### config.mk
export PLATFORM = asap7
export DESIGN_NAME = serial_subtractor
export DESIGN_NICKNAME = d
export VERILOG_FILES = /design/src/rtl/serial_subtractor_pkg.sv /design/src/rtl/serial_subtractor_fs.sv /design/src/rtl/serial_subtractor.sv
export SDC_FILE = /design/constraint.sdc
export NUM_CORES = 1
export LEC_CHECK = 0
export ABC_AREA = 1
export ABC_CLOCK_PERIOD_IN_PS = 210
export BUFFER_PORTS_ARGS = -buffer_cell BUFx4_ASAP7_75t_R
export CAP_MARGIN = 25
export CELL_PAD_IN_SITES_DETAIL_PLACEMENT = 0
export CELL_PAD_IN_SITES_GLOBAL_PLACEMENT = 2
export CORE_ASPECT_RATIO = 1.4
export CORE_MARGIN = 1.5
export CORE_UTILIZATION = 36
export CORNER = BC
export DETAILED_ROUTE_END_ITERATION = 8
export GPL_ROUTABILITY_DRIVEN = 1
export GPL_TIMING_DRIVEN = 0
export PLACE_DENSITY = 0.77
export SLEW_MARGIN = 20
export SYNTH_ARGS = -nofsm -noshare
export SYNTH_HDL_FRONTEND = slang
export SYNTH_SLANG_ARGS = --single-unit
### constraint.sdc
# times in ps, capacitances in fF
create_clock -name clk -period 210 [get_ports clk]
set_clock_uncertainty 5 [all_clocks]
set_input_delay 31.5 -clock clk [delete_from_list [all_inputs] [get_ports clk]]
set_output_delay 31.5 -clock clk [all_outputs]
set_load 0.5 [all_outputs]
### src/rtl/serial_subtractor_pkg.sv
// ============================================================================
// Module  : serial_subtractor_pkg
// Brief   : Shared state encoding, default width and counter sizing helper.
// Revision: 1.0  initial release
// ============================================================================
`default_nettype none

package serial_subtractor_pkg;

   typedef logic [1:0] state_t;

   localparam state_t C_ST_IDLE  = 2'd0;
   localparam state_t C_ST_SHIFT = 2'd1;
   localparam state_t C_ST_DONE  = 2'd2;

   localparam int C_WIDTH_DEFAULT = 8;

   // Bit-counter width; never narrower than one bit, even for WIDTH=1.
   function automatic int SUB_CNT_W(input int width);
      int w;
      w = $clog2(width);
      return (w < 1) ? 1 : w;
   endfunction

endpackage

`default_nettype wire

### src/rtl/serial_subtractor_fs.sv
// ============================================================================
// Module  : Full_Subtractor
// Brief   : Gate-level one-bit full subtractor, D = A-B-C with borrow out Bo.
// Revision: 1.0  initial release
// ============================================================================
`default_nettype none

module Full_Subtractor (
   input  logic A,
   input  logic B,
   input  logic C,
   output logic D,
   output logic Bo
);

   assign D  = A ^ B ^ C;
   assign Bo = (~A & B) | (~A & C) | (B & C);

endmodule

`default_nettype wire

### src/rtl/serial_subtractor.sv
// ============================================================================
// Module  : serial_subtractor
// Brief   : Bit-serial unsigned a-b, LSB first, one Full_Subtractor reused.
// Revision: 1.0  initial release
// ============================================================================
`default_nettype none

module serial_subtractor
   import serial_subtractor_pkg::*;
#(
   parameter int WIDTH = C_WIDTH_DEFAULT
) (
   input  logic             clk,
   input  logic             rst,
   input  logic             start,
   input  logic [WIDTH-1:0] a,
   input  logic [WIDTH-1:0] b,
   output logic             busy,
   output logic             done,
   output logic [WIDTH-1:0] diff,
   output logic             borrow_out
);

   localparam int             CNT_W      = SUB_CNT_W(WIDTH);
   localparam logic [CNT_W-1:0] C_CNT_LAST = CNT_W'(WIDTH - 1);

   state_t             r_state;
   logic [WIDTH-1:0]   r_sa;
   logic [WIDTH-1:0]   r_sb;
   logic [WIDTH-1:0]   r_sd;
   logic               r_br;
   logic [CNT_W-1:0]   r_cnt;
   logic [WIDTH-1:0]   r_diff;
   logic               r_borrow;

   logic               w_d;
   logic               w_bo;
   logic [WIDTH-1:0]   w_sd_next;

   Full_Subtractor u_fs (
      .A  (r_sa[0]),
      .B  (r_sb[0]),
      .C  (r_br),
      .D  (w_d),
      .Bo (w_bo)
   );

   // New difference bit enters at the MSB; written this way so WIDTH=1 needs no special case.
   assign w_sd_next = WIDTH'({w_d, r_sd} >> 1);

   always_ff @(posedge clk) begin
      if (rst) begin
         r_state  <= C_ST_IDLE;
         r_sa     <= '0;
         r_sb     <= '0;
         r_sd     <= '0;
         r_br     <= 1'b0;
         r_cnt    <= '0;
         r_diff   <= '0;
         r_borrow <= 1'b0;
      end else begin
         case (r_state)
            C_ST_IDLE: begin
               if (start) begin
                  r_sa    <= a;
                  r_sb    <= b;
                  r_br    <= 1'b0;
                  r_cnt   <= '0;
                  r_state <= C_ST_SHIFT;
               end
            end
            C_ST_SHIFT: begin
               r_sa  <= r_sa >> 1;
               r_sb  <= r_sb >> 1;
               r_sd  <= w_sd_next;
               r_br  <= w_bo;
               r_cnt <= r_cnt + CNT_W'(1);
               if (r_cnt == C_CNT_LAST) begin
                  r_state  <= C_ST_DONE;
                  r_diff   <= w_sd_next;
                  r_borrow <= w_bo;
               end
            end
            C_ST_DONE: r_state <= C_ST_IDLE;
            default:   r_state <= C_ST_IDLE;
         endcase
      end
   end

   assign busy       = (r_state == C_ST_SHIFT) || (r_state == C_ST_DONE);
   assign done       = (r_state == C_ST_DONE);
   assign diff       = r_diff;
   assign borrow_out = r_borrow;

endmodule

`default_nettype wire

==> results of run 1 <==
[critical path: stages, from the launching register on]
cell and delay [ps]:
DFFHQNx1_ASAP7_75t_R 48, INVx3_ASAP7_75t_R 11, BUFx4f_ASAP7_75t_R 18, NOR2x1_ASAP7_75t_R 10, OR2x2_ASAP7_75t_R 17, BUFx4_ASAP7_75t_R 17
[power groups by stage]
stage	Combinational, mW	Clock (mW)	Sequential (mW)
floorplan	0.108	0	0.316
global placement	0.130	0	0.317
detailed placement	0.130	0	0.317
CTS	0.135	0.151	0.307
global route	0.145	0.160	0.308
finish	0.137	0.148	0.306
[cell type report]
cell class                 count  area (um2)
multi-input combinational    144       15.95
clock inverter                 2      0.1458
timing repair buffer          41       4.053
sequential                    38       11.08
fill                         458       44.21
clock buffer                   6      0.4811
buffer                        14       1.152
inverter                      43       1.968
tap                           78       2.274
[cell usage after synthesis]
cell type              n
DFFHQNx1_ASAP7_75t_R  38
OA21x2_ASAP7_75t_R     2
INVx3_ASAP7_75t_R      1
AO21x1_ASAP7_75t_R    22
BUFx6f_ASAP7_75t_R     1
AOI21x1_ASAP7_75t_R   37
AND2x2_ASAP7_75t_R     1
BUFx2_ASAP7_75t_R      9
OR2x2_ASAP7_75t_R      1
BUFx3_ASAP7_75t_R      4
NOR3x1_ASAP7_75t_R    15
NOR2x1_ASAP7_75t_R    33
NAND2x2_ASAP7_75t_R    1
AND3x1_ASAP7_75t_R     1
NAND3x1_ASAP7_75t_R    9
BUFx12f_ASAP7_75t_R    1
OAI21x1_ASAP7_75t_R   11
NAND2x1_ASAP7_75t_R   10
INVx1_ASAP7_75t_R     41
INVx4_ASAP7_75t_R      1
FAx1_ASAP7_75t_R       1
[cell families (layout without fill, tap and decap cells)]
group,Yosys count,in the layout,synth area share [%]
flops,38,38,36.45
buf+inv,58,106,11.08
fa+ha+maj,1,1,0.6715
simple gates,71,71,26.38
compound gates,72,72,25.42
[state kept, by name, indices dropped and copies added, names as in the netlist]
register / cells
diff: 8
r_br: 1
r_sb: 8
r_state: 2
r_cnt: 3
r_sa: 8
borrow_out: 1
r_sd: 7
[cell usage in the layout (no fill, tap or decap), types with 2 or more instances in the layout]
master                count
NOR3x1_ASAP7_75t_R       15
AO21x1_ASAP7_75t_R       22
OAI21x1_ASAP7_75t_R      11
BUFx4_ASAP7_75t_R        28
INVx3_ASAP7_75t_R         3
INVx1_ASAP7_75t_R        41
NAND2x1_ASAP7_75t_R      10
BUFx3_ASAP7_75t_R        15
AOI21x1_ASAP7_75t_R      37
OA21x2_ASAP7_75t_R        2
NAND3x1_ASAP7_75t_R       9
BUFx2_ASAP7_75t_R        14
BUFx4f_ASAP7_75t_R        3
NOR2x1_ASAP7_75t_R       33
DFFHQNx1_ASAP7_75t_R     38
[metal layers]
metal | GRT usage (%) | vias to the layer above | routed length [um]
M5 | 1.637 | 0 | 16
M3 | 10.19 | 50 | 279
M2 | 9.077 | 1017 | 195
M6 | 0 | 0 | 0
M4 | 1.987 | 17 | 33
M7 | 0 | - | 0
M1 | - | 850 | -
[worst paths after layout]
kind	endpoint	cells past startpoint	slack, ps
setup / recovery	busy	5	11
hold / removal	r_sb[7]	3	5
setup reg to reg	r_sa[2]	6	38
hold reg to reg	r_sd[4]	1	31
[what timing repair did]
action / 4_1_cts / 5_1_grt
setup endpoints to repair: 1 / 1
resized for setup: 1 / 2
pin swaps: 1 / 1
setup buffers: 5 / 8
==> tab_implementation.tex, run 1 <==
\begin{tabular}{lr}
\hline
Metric & Value \\
\hline
\multicolumn{2}{l}{\textbf{Floorplan}} \\
Horizontal die dimension & 10.77 um \\
Initial Util & between 30\% and 40\% \\
Top-level port count & 30 \\
Core Rows & 39 \\
Total Die Area & 149.3 um2 \\
Die height & approximately 14 um \\
Area inside the core boundary & $\sim$81 um2 \\
\multicolumn{2}{l}{\textbf{Timing}} \\
Min Hold Slack & 5.049 ps \\
Total negative slack & 0 ps \\
Worst-case headroom to the max-slew limit & 75.79\% \\
Period utilization & 94.93\% \\
Setup repair after global routing missed its margin & no \\
Transition time at the pin with the least slew margin & 77.47 ps \\
Total count of max-transition violations in the final report & 0 \\
Min Tclk post-route & 199.4 ps \\
Number of hold violations in the final report & 0 \\
Final number of setup-violating endpoints & 0 \\
Peak clock frequency supported by timing & 5.016 GHz \\
Setup slack after layout & 10.64 ps \\
\multicolumn{2}{l}{\textbf{Routing}} \\
Number of remaining DRC errors & 0 \\
Routed vias & 1,934 \\
Average routed wire per standard cell & 1.434 um \\
Detailed Route WL & around 530 um \\
Violation count after the first detailed-route iteration & 33 \\
Post-detailed-route via-to-cell ratio & 5.284 \\
Number of optimization iterations in the first detailed-route pass & 2 \\
Number of nets with antenna violations after detailed routing & 0 \\
\multicolumn{2}{l}{\textbf{Place}} \\
Count of input and output buffers & 28 \\
Placed Cells & 346 \\
Dpl cell area & 35.53 um2 \\
Final Wtd Congestion & between 0.5 and 0.6 \\
Half-perimeter wire length after detailed placement & 399.3 um \\
Minimum setup slack after placement & between 8 and 9 ps \\
\multicolumn{2}{l}{\textbf{Global route}} \\
Tot GR Track Use & 4.722\% \\
Number of global-route vias before repair & $\sim$1,900 \\
Maximum number of pins on one net before global-route repair & 13 \\
Total congestion overflow after global routing & 0 \\
Global-route wire length before repair & 894 um \\
\multicolumn{2}{l}{\textbf{CTS}} \\
Clock latency on the worst-skew pair & 40 ps \\
Clock input transition at the sequential cells of the worst setup and hold paths & 29 ps \\
TritonCTS Buffers & 5 \\
Hold buffers post-CTS & 0 \\
CTS tree & done \\
Largest buffer count on any clock path & 2 \\
Total number of H-tree levels & 2 \\
Buffer cell driving the clock tree root & BUFx2\_ASAP7\_75t\_R \\
Total clock sinks & 38 \\
\multicolumn{2}{l}{\textbf{Yosys}} \\
Number of warnings printed during yosys synthesis & 1 \\
Number of storage elements in the synthesis netlist & 38 \\
Distinct cells, synth & 21 \\
Top cells by area in the synthesized netlist & DFFHQNx1\_ASAP7\_75t\_R 36\%, AOI21x1\_ASAP7\_75t\_R 14\%, NOR2x1\_ASAP7\_75t\_R 9.5\% \\
Cell type contributing the most total cell area after synthesis & DFFHQNx1\_ASAP7\_75t\_R \\
Area of the mapped netlist & 30.40 um2 \\
Post-synthesis area per instance & 0.1267 um2 \\
Net count after synthesis & 260 \\
Post-synth top area share & 36.45\% \\
Syn Inst Count & between 200 and 250 \\
Part of the Yosys area used for sequential elements & roughly 36\% \\
\multicolumn{2}{l}{\textbf{Power}} \\
Internal Dissipation & 0.4025 mW \\
Switching power summed over all nets & 0.1890 mW \\
Power density of the placed cells & 15,940 mW/mm2 \\
Part of the total power dissipated in combinational logic & 23.2\% \\
Maximum ir drop on the vdd rail & 0.003006 V \\
Total power draw & 0.5916 mW \\
P\_leak & 20.30 nW \\
Clock power frac & around a quarter \\
Sw Share & 31.96\% \\
Register share of total power & 51.8\% \\
\multicolumn{2}{l}{\textbf{Layout}} \\
Antenna diodes & 0 \\
Post-layout instance count excluding filler cells & 366 \\
Area growth from synthesis to layout & 22.06\% \\
Final cell utilization of the core & $\sim$46\% \\
Final-stage net count & 307 \\
Share of cells above drive strength 1 & 24.31\% \\
Final instance area & 37.11 um2 \\
\multicolumn{2}{l}{\textbf{Critical path}} \\
Required arrival time at the worst endpoint & between 150 and 200 ps \\
Maximum net fanout on the critical path & 7 \\
Critical R2R Launch & r\_state[0] \\
Sort of element at the start of the critical path & flop \\
Crit path launch & r\_state[0] \\
WS Path Type & reg2out \\
Kind of end point of the critical path & output port \\
CP Data Arrival Time & about 160 ps \\
\multicolumn{2}{l}{\textbf{Worst hold path}} \\
Hold path startpoint & b[7] \\
Hold WC Path Type & in2reg \\
\multicolumn{2}{l}{\textbf{Status}} \\
Run status & finished, final reports clean \\
\multicolumn{2}{l}{\textbf{Run}} \\
Maximum capacitance violations & 0 \\
\hline
\end{tabular}
Power figures use the tool's default switching activity.
==> run 2: changes to the inputs <==
Settings changed: CORE_MARGIN 1.5 to not set, CTS_BUF_LIST set to BUFx8_ASAP7_75t_R.
==> run 2 against run 1 <==
- clock power is 38% higher
- setup slack better by 0.22 ps
- count of clock-buffer cells in the layout is 1 lower
- combinational power decreased by 3%
- non-clock buffer count is 4 lower
- cell area up 0.31%
==> tab_implementation.tex, run 2 (synthesis results as in run 1) <==
\begin{tabular}{lr}
\hline
Metric & Value \\
\hline
\multicolumn{2}{l}{\textbf{Place}} \\
Half-perimeter wire length after detailed placement & 380.8 um (was 399.3 um) \\
Final Wtd Congestion & 0.5136 (was 0.5080) \\
Count of input and output buffers & 28 (unchanged) \\
Dpl cell area & 35.53 um2 (unchanged) \\
Placed Cells & 346 (unchanged) \\
\multicolumn{2}{l}{\textbf{Critical path}} \\
Highest-delay cell along the critical path & DFFHQNx1\_ASAP7\_75t\_R (unchanged) \\
Endpoint of the worst register-to-register path & r\_sa[0] (was r\_sa[2]) \\
Maximum net fanout on the critical path & 10 (was 7) \\
Buffers \& Inverters on Critical Path & 4 (was 3) \\
R2R Setup Slk & 42 ps (was 38 ps) \\
Kind of end point of the critical path & output port (unchanged) \\
Ordered cell list for the critical path & INVx3, NAND2x2, INVx4, BUFx12f, OR2x2, BUFx4 (was INVx3, BUFx4f, NOR2x1, OR2x2, BUFx4) \\
CP Data Arrival Time & 163 ps (about the same) \\
Worst R2R Path Depth & 6 (unchanged) \\
Biggest cell delay along the critical path & 45 ps (was 48 ps) \\
Cell family with most CP delay & buffers and inverters (was flip-flops) \\
Critical R2R Launch & r\_state[0] (unchanged) \\
WS Path Type & reg2out (unchanged) \\
Sort of element at the start of the critical path & flop (unchanged) \\
Required arrival time at the worst endpoint & 174 ps (about the same) \\
\multicolumn{2}{l}{\textbf{Layout}} \\
Most frequent cells in the layout & 41 x INVx1\_ASAP7\_75t\_R, 38 x DFFHQNx1\_ASAP7\_75t\_R, 37 x AOI21x1\_ASAP7\_75t\_R (unchanged) \\
Multi-input gate area & 15.95 um2 (unchanged) \\
Final-stage net count & 303 (was 307) \\
Final instance area & 37.22 um2 (was 37.11 um2) \\
Most frequent standard cell in the layout excluding fill and tap cells & INVx1\_ASAP7\_75t\_R (unchanged) \\
Antenna diodes & 0 (unchanged) \\
Area growth from synthesis to layout & 22.45\% (was 22.06\%) \\
FILL cells & 446 (was 458) \\
Register area & 11.08 um2 (unchanged) \\
Final cell utilization of the core & 45.78\% (was 45.63\%) \\
Share of cells above drive strength 1 & 22.97\% (was 24.31\%) \\
Post-layout instance count excluding filler cells & 361 (was 366) \\
\multicolumn{2}{l}{\textbf{CTS}} \\
TritonCTS Buffers & 5 (unchanged) \\
Clock latency on the worst-skew pair & 36 ps (was 40 ps) \\
Total number of H-tree levels & 2 (unchanged) \\
Cts repair resizes & 0 (was 1) \\
Clock input transition at the sequential cells of the worst setup and hold paths & 12 ps (was 29 ps) \\
Largest buffer count on any clock path & 2 (unchanged) \\
CTS tree & done (unchanged) \\
Total clock sinks & 38 (unchanged) \\
Buffer cell driving the clock tree root & BUFx8\_ASAP7\_75t\_R (was BUFx2\_ASAP7\_75t\_R) \\
\multicolumn{2}{l}{\textbf{Timing}} \\
Peak clock frequency supported by timing & 5.022 GHz (was 5.016 GHz) \\
Total count of max-transition violations in the final report & 0 (unchanged) \\
Number of hold violations in the final report & 0 (unchanged) \\
Transition time at the pin with the least slew margin & 76.73 ps (was 77.47 ps) \\
Total negative slack & 0 ps (unchanged) \\
Worst-case headroom to the max-slew limit & 76.02\% (was 75.79\%) \\
Period utilization & 94.83\% (was 94.93\%) \\
Final number of setup-violating endpoints & 0 (unchanged) \\
Min Tclk post-route & 199.1 ps (was 199.4 ps) \\
Setup repair after global routing missed its margin & no (unchanged) \\
Min Hold Slack & 11.14 ps (was 5.049 ps) \\
\multicolumn{2}{l}{\textbf{Routing}} \\
Number of nets with antenna violations after detailed routing & 0 (unchanged) \\
Violation count after the first detailed-route iteration & 19 (was 33) \\
Average routed wire per standard cell & 1.385 um (was 1.434 um) \\
Number of optimization iterations in the first detailed-route pass & 2 (unchanged) \\
Post-detailed-route via-to-cell ratio & 5.252 (was 5.284) \\
Detailed Route WL & 500 um (was 525 um) \\
Routed vias & 1,896 (was 1,934) \\
Number of remaining DRC errors & 0 (unchanged) \\
\multicolumn{2}{l}{\textbf{Global route}} \\
Tot GR Track Use & 5.365\% (was 4.722\%) \\
Global-route wire length before repair & 857 um (was 894 um) \\
Number of global-route vias before repair & 1,936 (was 1,939) \\
Total congestion overflow after global routing & 0 (unchanged) \\
Maximum number of pins on one net before global-route repair & 12 (was 13) \\
\multicolumn{2}{l}{\textbf{Status}} \\
Run status & finished, final reports clean (unchanged) \\
\multicolumn{2}{l}{\textbf{Floorplan}} \\
Die height & 12.87 um (was 13.87 um) \\
Horizontal die dimension & 9.766 um (was 10.77 um) \\
Area inside the core boundary & 81.31 um2 (unchanged) \\
Top-level port count & 30 (unchanged) \\
Core Rows & 39 (unchanged) \\
Initial Util & 37.39\% (unchanged) \\
Total Die Area & 125.7 um2 (was 149.3 um2) \\
\multicolumn{2}{l}{\textbf{Worst hold path}} \\
Endpoint with the worst hold slack & r\_sb[7] (unchanged) \\
Hold WC Path Type & in2reg (unchanged) \\
Worst hold path depth & 3 (unchanged) \\
Hold path startpoint & b[7] (unchanged) \\
\multicolumn{2}{l}{\textbf{Run}} \\
Maximum capacitance violations & 0 (unchanged) \\
\multicolumn{2}{l}{\textbf{Power}} \\
Power density of the placed cells & 17,360 mW/mm2 (was 15,940 mW/mm2) \\
P\_leak & 20.82 nW (was 20.30 nW) \\
Maximum ir drop on the vdd rail & 0.005300 V (was 0.003006 V) \\
\hline
\end{tabular}
run 2: cell count changes in the layout (fill, tap and decap cells not counted):
cell / delta
BUFx3_ASAP7_75t_R: -3
INVx3_ASAP7_75t_R: -2
BUFx4f_ASAP7_75t_R: -3
BUFx8_ASAP7_75t_R: +5
INVx5_ASAP7_75t_R: -1
BUFx2_ASAP7_75t_R: -5
BUFx12f_ASAP7_75t_R: +1
INVx2_ASAP7_75t_R: +2
INVx4_ASAP7_75t_R: +1
run 2: worst max path at each step:
stage	start	to	slack [ps]	cells past startpoint
CTS	r_state[1]	busy	6	6
global placement	r_state[0]	busy	8	6
global route	r_state[0]	busy	5	6
detailed placement	r_state[0]	busy	9	6
floorplan	r_state[0]	busy	41	5
finish	r_state[0]	busy	11	6
run 2: repair_timing:
action | 4_1_cts | 5_1_grt
pin swaps | 1 | 0
setup buffers | 4 | 4
setup endpoints to repair | 1 | 1
hold buffers | 0 | 0
run 2: final cells by class:
type / instances / area share, %
multi-input combinational: 144 / 42.85
sequential: 38 / 29.77
timing repair buffer: 36 / 9.557
tap: 78 / 6.110
inverter: 43 / 5.249
buffer: 15 / 3.799
clock buffer: 5 / 2.350
clock inverter: 2 / 0.3134
run 2: metrics by stage:
step           power, mW  worst slack, ps
2_1_floorplan     0.4239            40.51
3_3_place_gp      0.4475            8.130
3_5_place_dp      0.4477            8.738
4_1_cts           0.6538            6.077
5_1_grt           0.6683            4.546
6_report          0.6463            10.86
run 2: power by group:
group | internal [mW] | total (mW) | switching [mW]
registers | 0.295 | 0.309 | 0.0138
clock network | 0.111 | 0.204 | 0.0933
logic | 0.0577 | 0.133 | 0.0755
run 2: routing by layer:
| metal | share of wire [%] | routed length (um) | vias up | global-route usage [%] |
|---|---|---|---|---|
| M6 | 0 | 0 | 0 | 0 |
| M4 | 6.2 | 31 | 18 | 2.167 |
| M3 | 53 | 263 | 57 | 11.78 |
| M7 | 0 | 0 | - | 0 |
| M2 | 38 | 189 | 978 | 10.14 |
| M5 | 3.0 | 15 | 2 | 1.981 |
| M1 | - | - | 841 | - |
run 2: worst register-to-register path: stages (launching register included):
cell	delay (ps)
DFFHQNx1_ASAP7_75t_R	45
INVx3_ASAP7_75t_R	9
BUFx3_ASAP7_75t_R	21
OAI21x1_ASAP7_75t_R	21
BUFx3_ASAP7_75t_R	30
NOR3x1_ASAP7_75t_R	20
NOR2x1_ASAP7_75t_R	9
==> run 3: changes to the inputs <==
Settings changed: ABC_AREA 1 to not set, CAP_MARGIN 25 to 5, CTS_CLUSTER_DIAMETER set to 50.
==> run 3 against run 2 <==
- flip-flop and latch count did not move
- synthesized area fell by 17%
- cell area fell by 15%
- final cell count decreased by 19%
- register-to-register slack lost 6 ps
- wire length down 2.8%
- fmax shrank 2.3%
- synthesized cell count is 24% lower
- count of clock-buffer cells in the layout is 1 higher
- non-clock buffer count fell by 9
- via count down 11%
- largest power group unchanged
==> tab_implementation.tex, run 3 <==
\begin{tabular}{lr}
\hline
Metric & Value \\
\hline
\multicolumn{2}{l}{\textbf{Critical path}} \\
Required arrival time at the worst endpoint & 174 ps (about the same) \\
Buffers \& Inverters on Critical Path & 2 (was 4) \\
Kind of end point of the critical path & output port (unchanged) \\
Sort of element at the start of the critical path & flop (unchanged) \\
CP Data Arrival Time & 167 ps (was 163 ps) \\
Ordered cell list for the critical path & BUFx3, AND2x2, OR2x2, BUFx4 (was INVx3, NAND2x2, INVx4, BUFx12f, OR2x2, BUFx4) \\
Cell family with most CP delay & flip-flops (was buffers and inverters) \\
Biggest cell delay along the critical path & 49 ps (was 45 ps) \\
Maximum net fanout on the critical path & 10 (unchanged) \\
Highest-delay cell along the critical path & DFFHQNx2\_ASAP7\_75t\_R (was DFFHQNx1\_ASAP7\_75t\_R) \\
Crit path launch & r\_state[1] (was r\_state[0]) \\
WS Path Type & reg2out (unchanged) \\
Critical R2R Launch & r\_state[0] (unchanged) \\
\multicolumn{2}{l}{\textbf{CTS}} \\
Clock input transition at the sequential cells of the worst setup and hold paths & 12 ps (about the same) \\
Buffer cell driving the clock tree root & BUFx8\_ASAP7\_75t\_R (unchanged) \\
Largest buffer count on any clock path & 2 (unchanged) \\
Total clock sinks & 38 (unchanged) \\
Clock latency on the worst-skew pair & 36 ps (about the same) \\
CTS tree & done (unchanged) \\
Total number of H-tree levels & 2 (unchanged) \\
TritonCTS Buffers & 5 (unchanged) \\
\multicolumn{2}{l}{\textbf{Worst hold path}} \\
Hold WC Path Type & in2reg (unchanged) \\
Hold path startpoint & rst (was b[7]) \\
\multicolumn{2}{l}{\textbf{Yosys}} \\
Number of warnings printed during yosys synthesis & 1 (unchanged) \\
Most used flip-flop cell after synthesis & DFFHQNx1\_ASAP7\_75t\_R (unchanged) \\
Area fraction in compound gates after synthesis & 31.06\% (was 25.42\%) \\
Most instantiated cells after synthesis & 38 x DFFHQNx1\_ASAP7\_75t\_R, 26 x INVx1\_ASAP7\_75t\_R, 17 x OA211x2\_ASAP7\_75t\_R (was 41 x INVx1\_ASAP7\_75t\_R, 38 x DFFHQNx1\_ASAP7\_75t\_R, 37 x AOI21x1\_ASAP7\_75t\_R) \\
Post-synthesis area per instance & 0.1388 um2 (was 0.1267 um2) \\
Area of the mapped netlist & 25.25 um2 (was 30.40 um2) \\
Post-synth top area share & 43.88\% (was 36.45\%) \\
Top cells by area in the synthesized netlist & DFFHQNx1\_ASAP7\_75t\_R 44\%, AOI221x1\_ASAP7\_75t\_R 9.7\%, OA211x2\_ASAP7\_75t\_R 7.9\% (was DFFHQNx1\_ASAP7\_75t\_R 36\%, AOI21x1\_ASAP7\_75t\_R 14\%, NOR2x1\_ASAP7\_75t\_R 9.5\%) \\
Adder-cell area share of the yosys netlist & 0.8083\% (was 0.6715\%) \\
Number of storage elements in the synthesis netlist & 38 (unchanged) \\
Xor/xnor share of the synthesized area & 0\% (unchanged) \\
Distinct cells, synth & 23 (was 21) \\
Cell type contributing the most total cell area after synthesis & DFFHQNx1\_ASAP7\_75t\_R (unchanged) \\
Main combinational cell family by area after synthesis & compound AO/OA/AOI/OAI gates (was simple AND/OR/NAND/NOR gates) \\
Net count after synthesis & 202 (was 260) \\
Most common cell in the synthesized netlist & DFFHQNx1\_ASAP7\_75t\_R (was INVx1\_ASAP7\_75t\_R) \\
Syn Inst Count & 182 (was 240) \\
Part of the Yosys area used for sequential elements & 43.88\% (was 36.45\%) \\
Async set-reset flop share out of synthesis & 0\% (unchanged) \\
Area fraction in and, or, nand and nor cells after synthesis & 14.90\% (was 26.38\%) \\
\multicolumn{2}{l}{\textbf{Routing}} \\
DRT M2 WL & 182 um (was 189 um) \\
Number of optimization iterations in the first detailed-route pass & 2 (unchanged) \\
Average routed wire per standard cell & 1.670 um (was 1.385 um) \\
M3 routed WL & 259 um (was 263 um) \\
Post-detailed-route via-to-cell ratio & 5.814 (was 5.252) \\
Violation count after the first detailed-route iteration & 41 (was 19) \\
Routed vias & 1,692 (was 1,896) \\
Number of nets with antenna violations after detailed routing & 0 (unchanged) \\
Detailed Route WL & 486 um (was 500 um) \\
Number of remaining DRC errors & 0 (unchanged) \\
M4 Wirelength & 29 um (was 31 um) \\
\multicolumn{2}{l}{\textbf{Layout}} \\
FILL cells & 356 (was 446) \\
Multi-input gate area & 11.81 um2 (was 15.95 um2) \\
Register area & 11.11 um2 (was 11.08 um2) \\
Most frequent cells in the layout & 36 x DFFHQNx1\_ASAP7\_75t\_R, 28 x BUFx4\_ASAP7\_75t\_R, 26 x INVx1\_ASAP7\_75t\_R (was 41 x INVx1\_ASAP7\_75t\_R, 38 x DFFHQNx1\_ASAP7\_75t\_R, 37 x AOI21x1\_ASAP7\_75t\_R) \\
Most frequent standard cell in the layout excluding fill and tap cells & DFFHQNx1\_ASAP7\_75t\_R (was INVx1\_ASAP7\_75t\_R) \\
Final-stage net count & 238 (was 303) \\
Antenna diodes & 0 (unchanged) \\
Share of cells above drive strength 1 & 42.47\% (was 22.97\%) \\
Final cell utilization of the core & 46.22\% (was 45.78\%) \\
Area growth from synthesis to layout & 24.88\% (was 22.45\%) \\
\multicolumn{2}{l}{\textbf{Power}} \\
Internal Dissipation & 0.4708 mW (was 0.4638 mW) \\
Clock power frac & 36.9\% (was 31.6\%) \\
P\_leak & 18.51 nW (was 20.82 nW) \\
Switching power summed over all nets & 0.1508 mW (was 0.1825 mW) \\
Register share of total power & 48.5\% (was 47.8\%) \\
Part of the total power dissipated in combinational logic & 14.6\% (was 20.6\%) \\
Power density of the placed cells & 19,710 mW/mm2 (was 17,360 mW/mm2) \\
Maximum ir drop on the vdd rail & 0.005301 V (was 0.005300 V) \\
Sw Share & 24.27\% (was 28.24\%) \\
\multicolumn{2}{l}{\textbf{Floorplan}} \\
Area inside the core boundary & 68.23 um2 (was 81.31 um2) \\
Die height & 11.91 um (was 12.87 um) \\
Core Rows & 36 (was 39) \\
Total Die Area & 108.1 um2 (was 125.7 um2) \\
Top-level port count & 30 (unchanged) \\
Initial Util & 37.01\% (was 37.39\%) \\
Horizontal die dimension & 9.078 um (was 9.766 um) \\
\multicolumn{2}{l}{\textbf{Timing}} \\
Total negative slack & 0 ps (unchanged) \\
Final number of setup-violating endpoints & 0 (unchanged) \\
Setup slack after layout & 6.201 ps (was 10.86 ps) \\
Transition time at the pin with the least slew margin & 60.22 ps (was 76.73 ps) \\
Setup repair after global routing missed its margin & no (unchanged) \\
Total count of max-transition violations in the final report & 0 (unchanged) \\
Number of hold violations in the final report & 0 (unchanged) \\
Worst-case headroom to the max-slew limit & 81.18\% (was 76.02\%) \\
Period utilization & 97.05\% (was 94.83\%) \\
Peak clock frequency supported by timing & 4.907 GHz (was 5.022 GHz) \\
Min Tclk post-route & 203.8 ps (was 199.1 ps) \\
\multicolumn{2}{l}{\textbf{Global route}} \\
Tot GR Track Use & 5.974\% (was 5.365\%) \\
Global-route wire length before repair & 786 um (was 857 um) \\
Total congestion overflow after global routing & 0 (unchanged) \\
Maximum number of pins on one net before global-route repair & 15 (was 12) \\
Number of global-route vias before repair & 1,732 (was 1,936) \\
\multicolumn{2}{l}{\textbf{Place}} \\
Minimum setup slack after placement & 13.34 ps (was 8.738 ps) \\
Half-perimeter wire length after detailed placement & 360.4 um (was 380.8 um) \\
Final Wtd Congestion & 0.5087 (was 0.5136) \\
Count of input and output buffers & 28 (unchanged) \\
\multicolumn{2}{l}{\textbf{Run}} \\
Maximum capacitance violations & 0 (unchanged) \\
\multicolumn{2}{l}{\textbf{Status}} \\
Run status & finished, final reports clean (unchanged) \\
\hline
\end{tabular}
## run 3: cell types whose count changed after synthesis, sizes merged, moves of 9 or more
cell	before	now
AOI221	0	12
NAND3	9	0
OAI21	11	2
AO21	22	9
NOR2	33	4
NOR3	15	0
INV	43	27
AOI21	37	1
OR3	0	12
OA21	2	14
OA211	0	17
## run 3: layer usage
metal / track usage, % / vias to the layer above / share of wire, %
M7: 0 / - / 0
M6: 0 / 0 / 0
M5: 1.998 / 0 / 2.9
M4: 2.053 / 17 / 6.0
M3: 13.22 / 60 / 53
M2: 11.61 / 912 / 37
M1: - / 703 / -
## run 3: what timing repair did
| item | in CTS | in global routing |
|---|---|---|
| cloned | 0 | 0 |
| pin swaps | 0 | 0 |
| gates resized for setup | 4 | 1 |
| hold buffers | 0 | 0 |
| endpoints found under the setup margin | 2 | 1 |
| setup buffers | 1 | 1 |
## run 3: stage by stage
step	hold WS (ps)	cell area [um2]	total power, mW	std cells
2_1_floorplan	34.68	25.25	0.3779	182
3_3_place_gp	36.51	30.21	0.3997	282
3_5_place_dp	36.32	30.21	0.4000	282
4_1_cts	9.559	31.43	0.6246	290
5_1_grt	9.083	31.54	0.6379	291
6_report	8.730	31.54	0.6217	291
## run 3: worst register-to-register path: stages (launching register included)
cell	delay, ps
DFFHQNx2_ASAP7_75t_R	45
BUFx3_ASAP7_75t_R	21
OR4x1_ASAP7_75t_R	32
BUFx6f_ASAP7_75t_R	18
NOR2x2_ASAP7_75t_R	20
OA211x2_ASAP7_75t_R	25
## run 3: worst paths after layout
path | end | slack, ps | cells past startpoint
setup / recovery | busy | 6 | 4
hold / removal | r_sb[2] | 9 | 2
setup reg to reg | diff[4] | 37 | 5
hold reg to reg | r_sa[3] | 37 | 1
## run 3: logic make-up after synthesis
group / count (synthesis)
flip-flops: 38
adder cells (fa/ha/maj): 1
AND/OR/NAND/NOR: 42
buffers and inverters: 40
AO/OA/AOI/OAI: 61
## run 3: power groups by stage
stage | logic [mW] | registers [mW] | clock network, mW
finish | 0.0908 | 0.302 | 0.229
global route | 0.0956 | 0.302 | 0.240
CTS | 0.0917 | 0.302 | 0.231
detailed placement | 0.0896 | 0.310 | 0
global placement | 0.0893 | 0.310 | 0
floorplan | 0.0688 | 0.309 | 0
## run 3: cell type report
type / instances / share of cell area [%]
Sequential cell: 38 / 35.23
Tap cell: 72 / 6.657
Clock buffer: 6 / 3.329
Clock inverter: 2 / 0.3236
Inverter: 27 / 3.884
Multi-Input combinational cell: 104 / 37.45
Buffer: 12 / 3.514
Timing Repair Buffer: 30 / 9.616
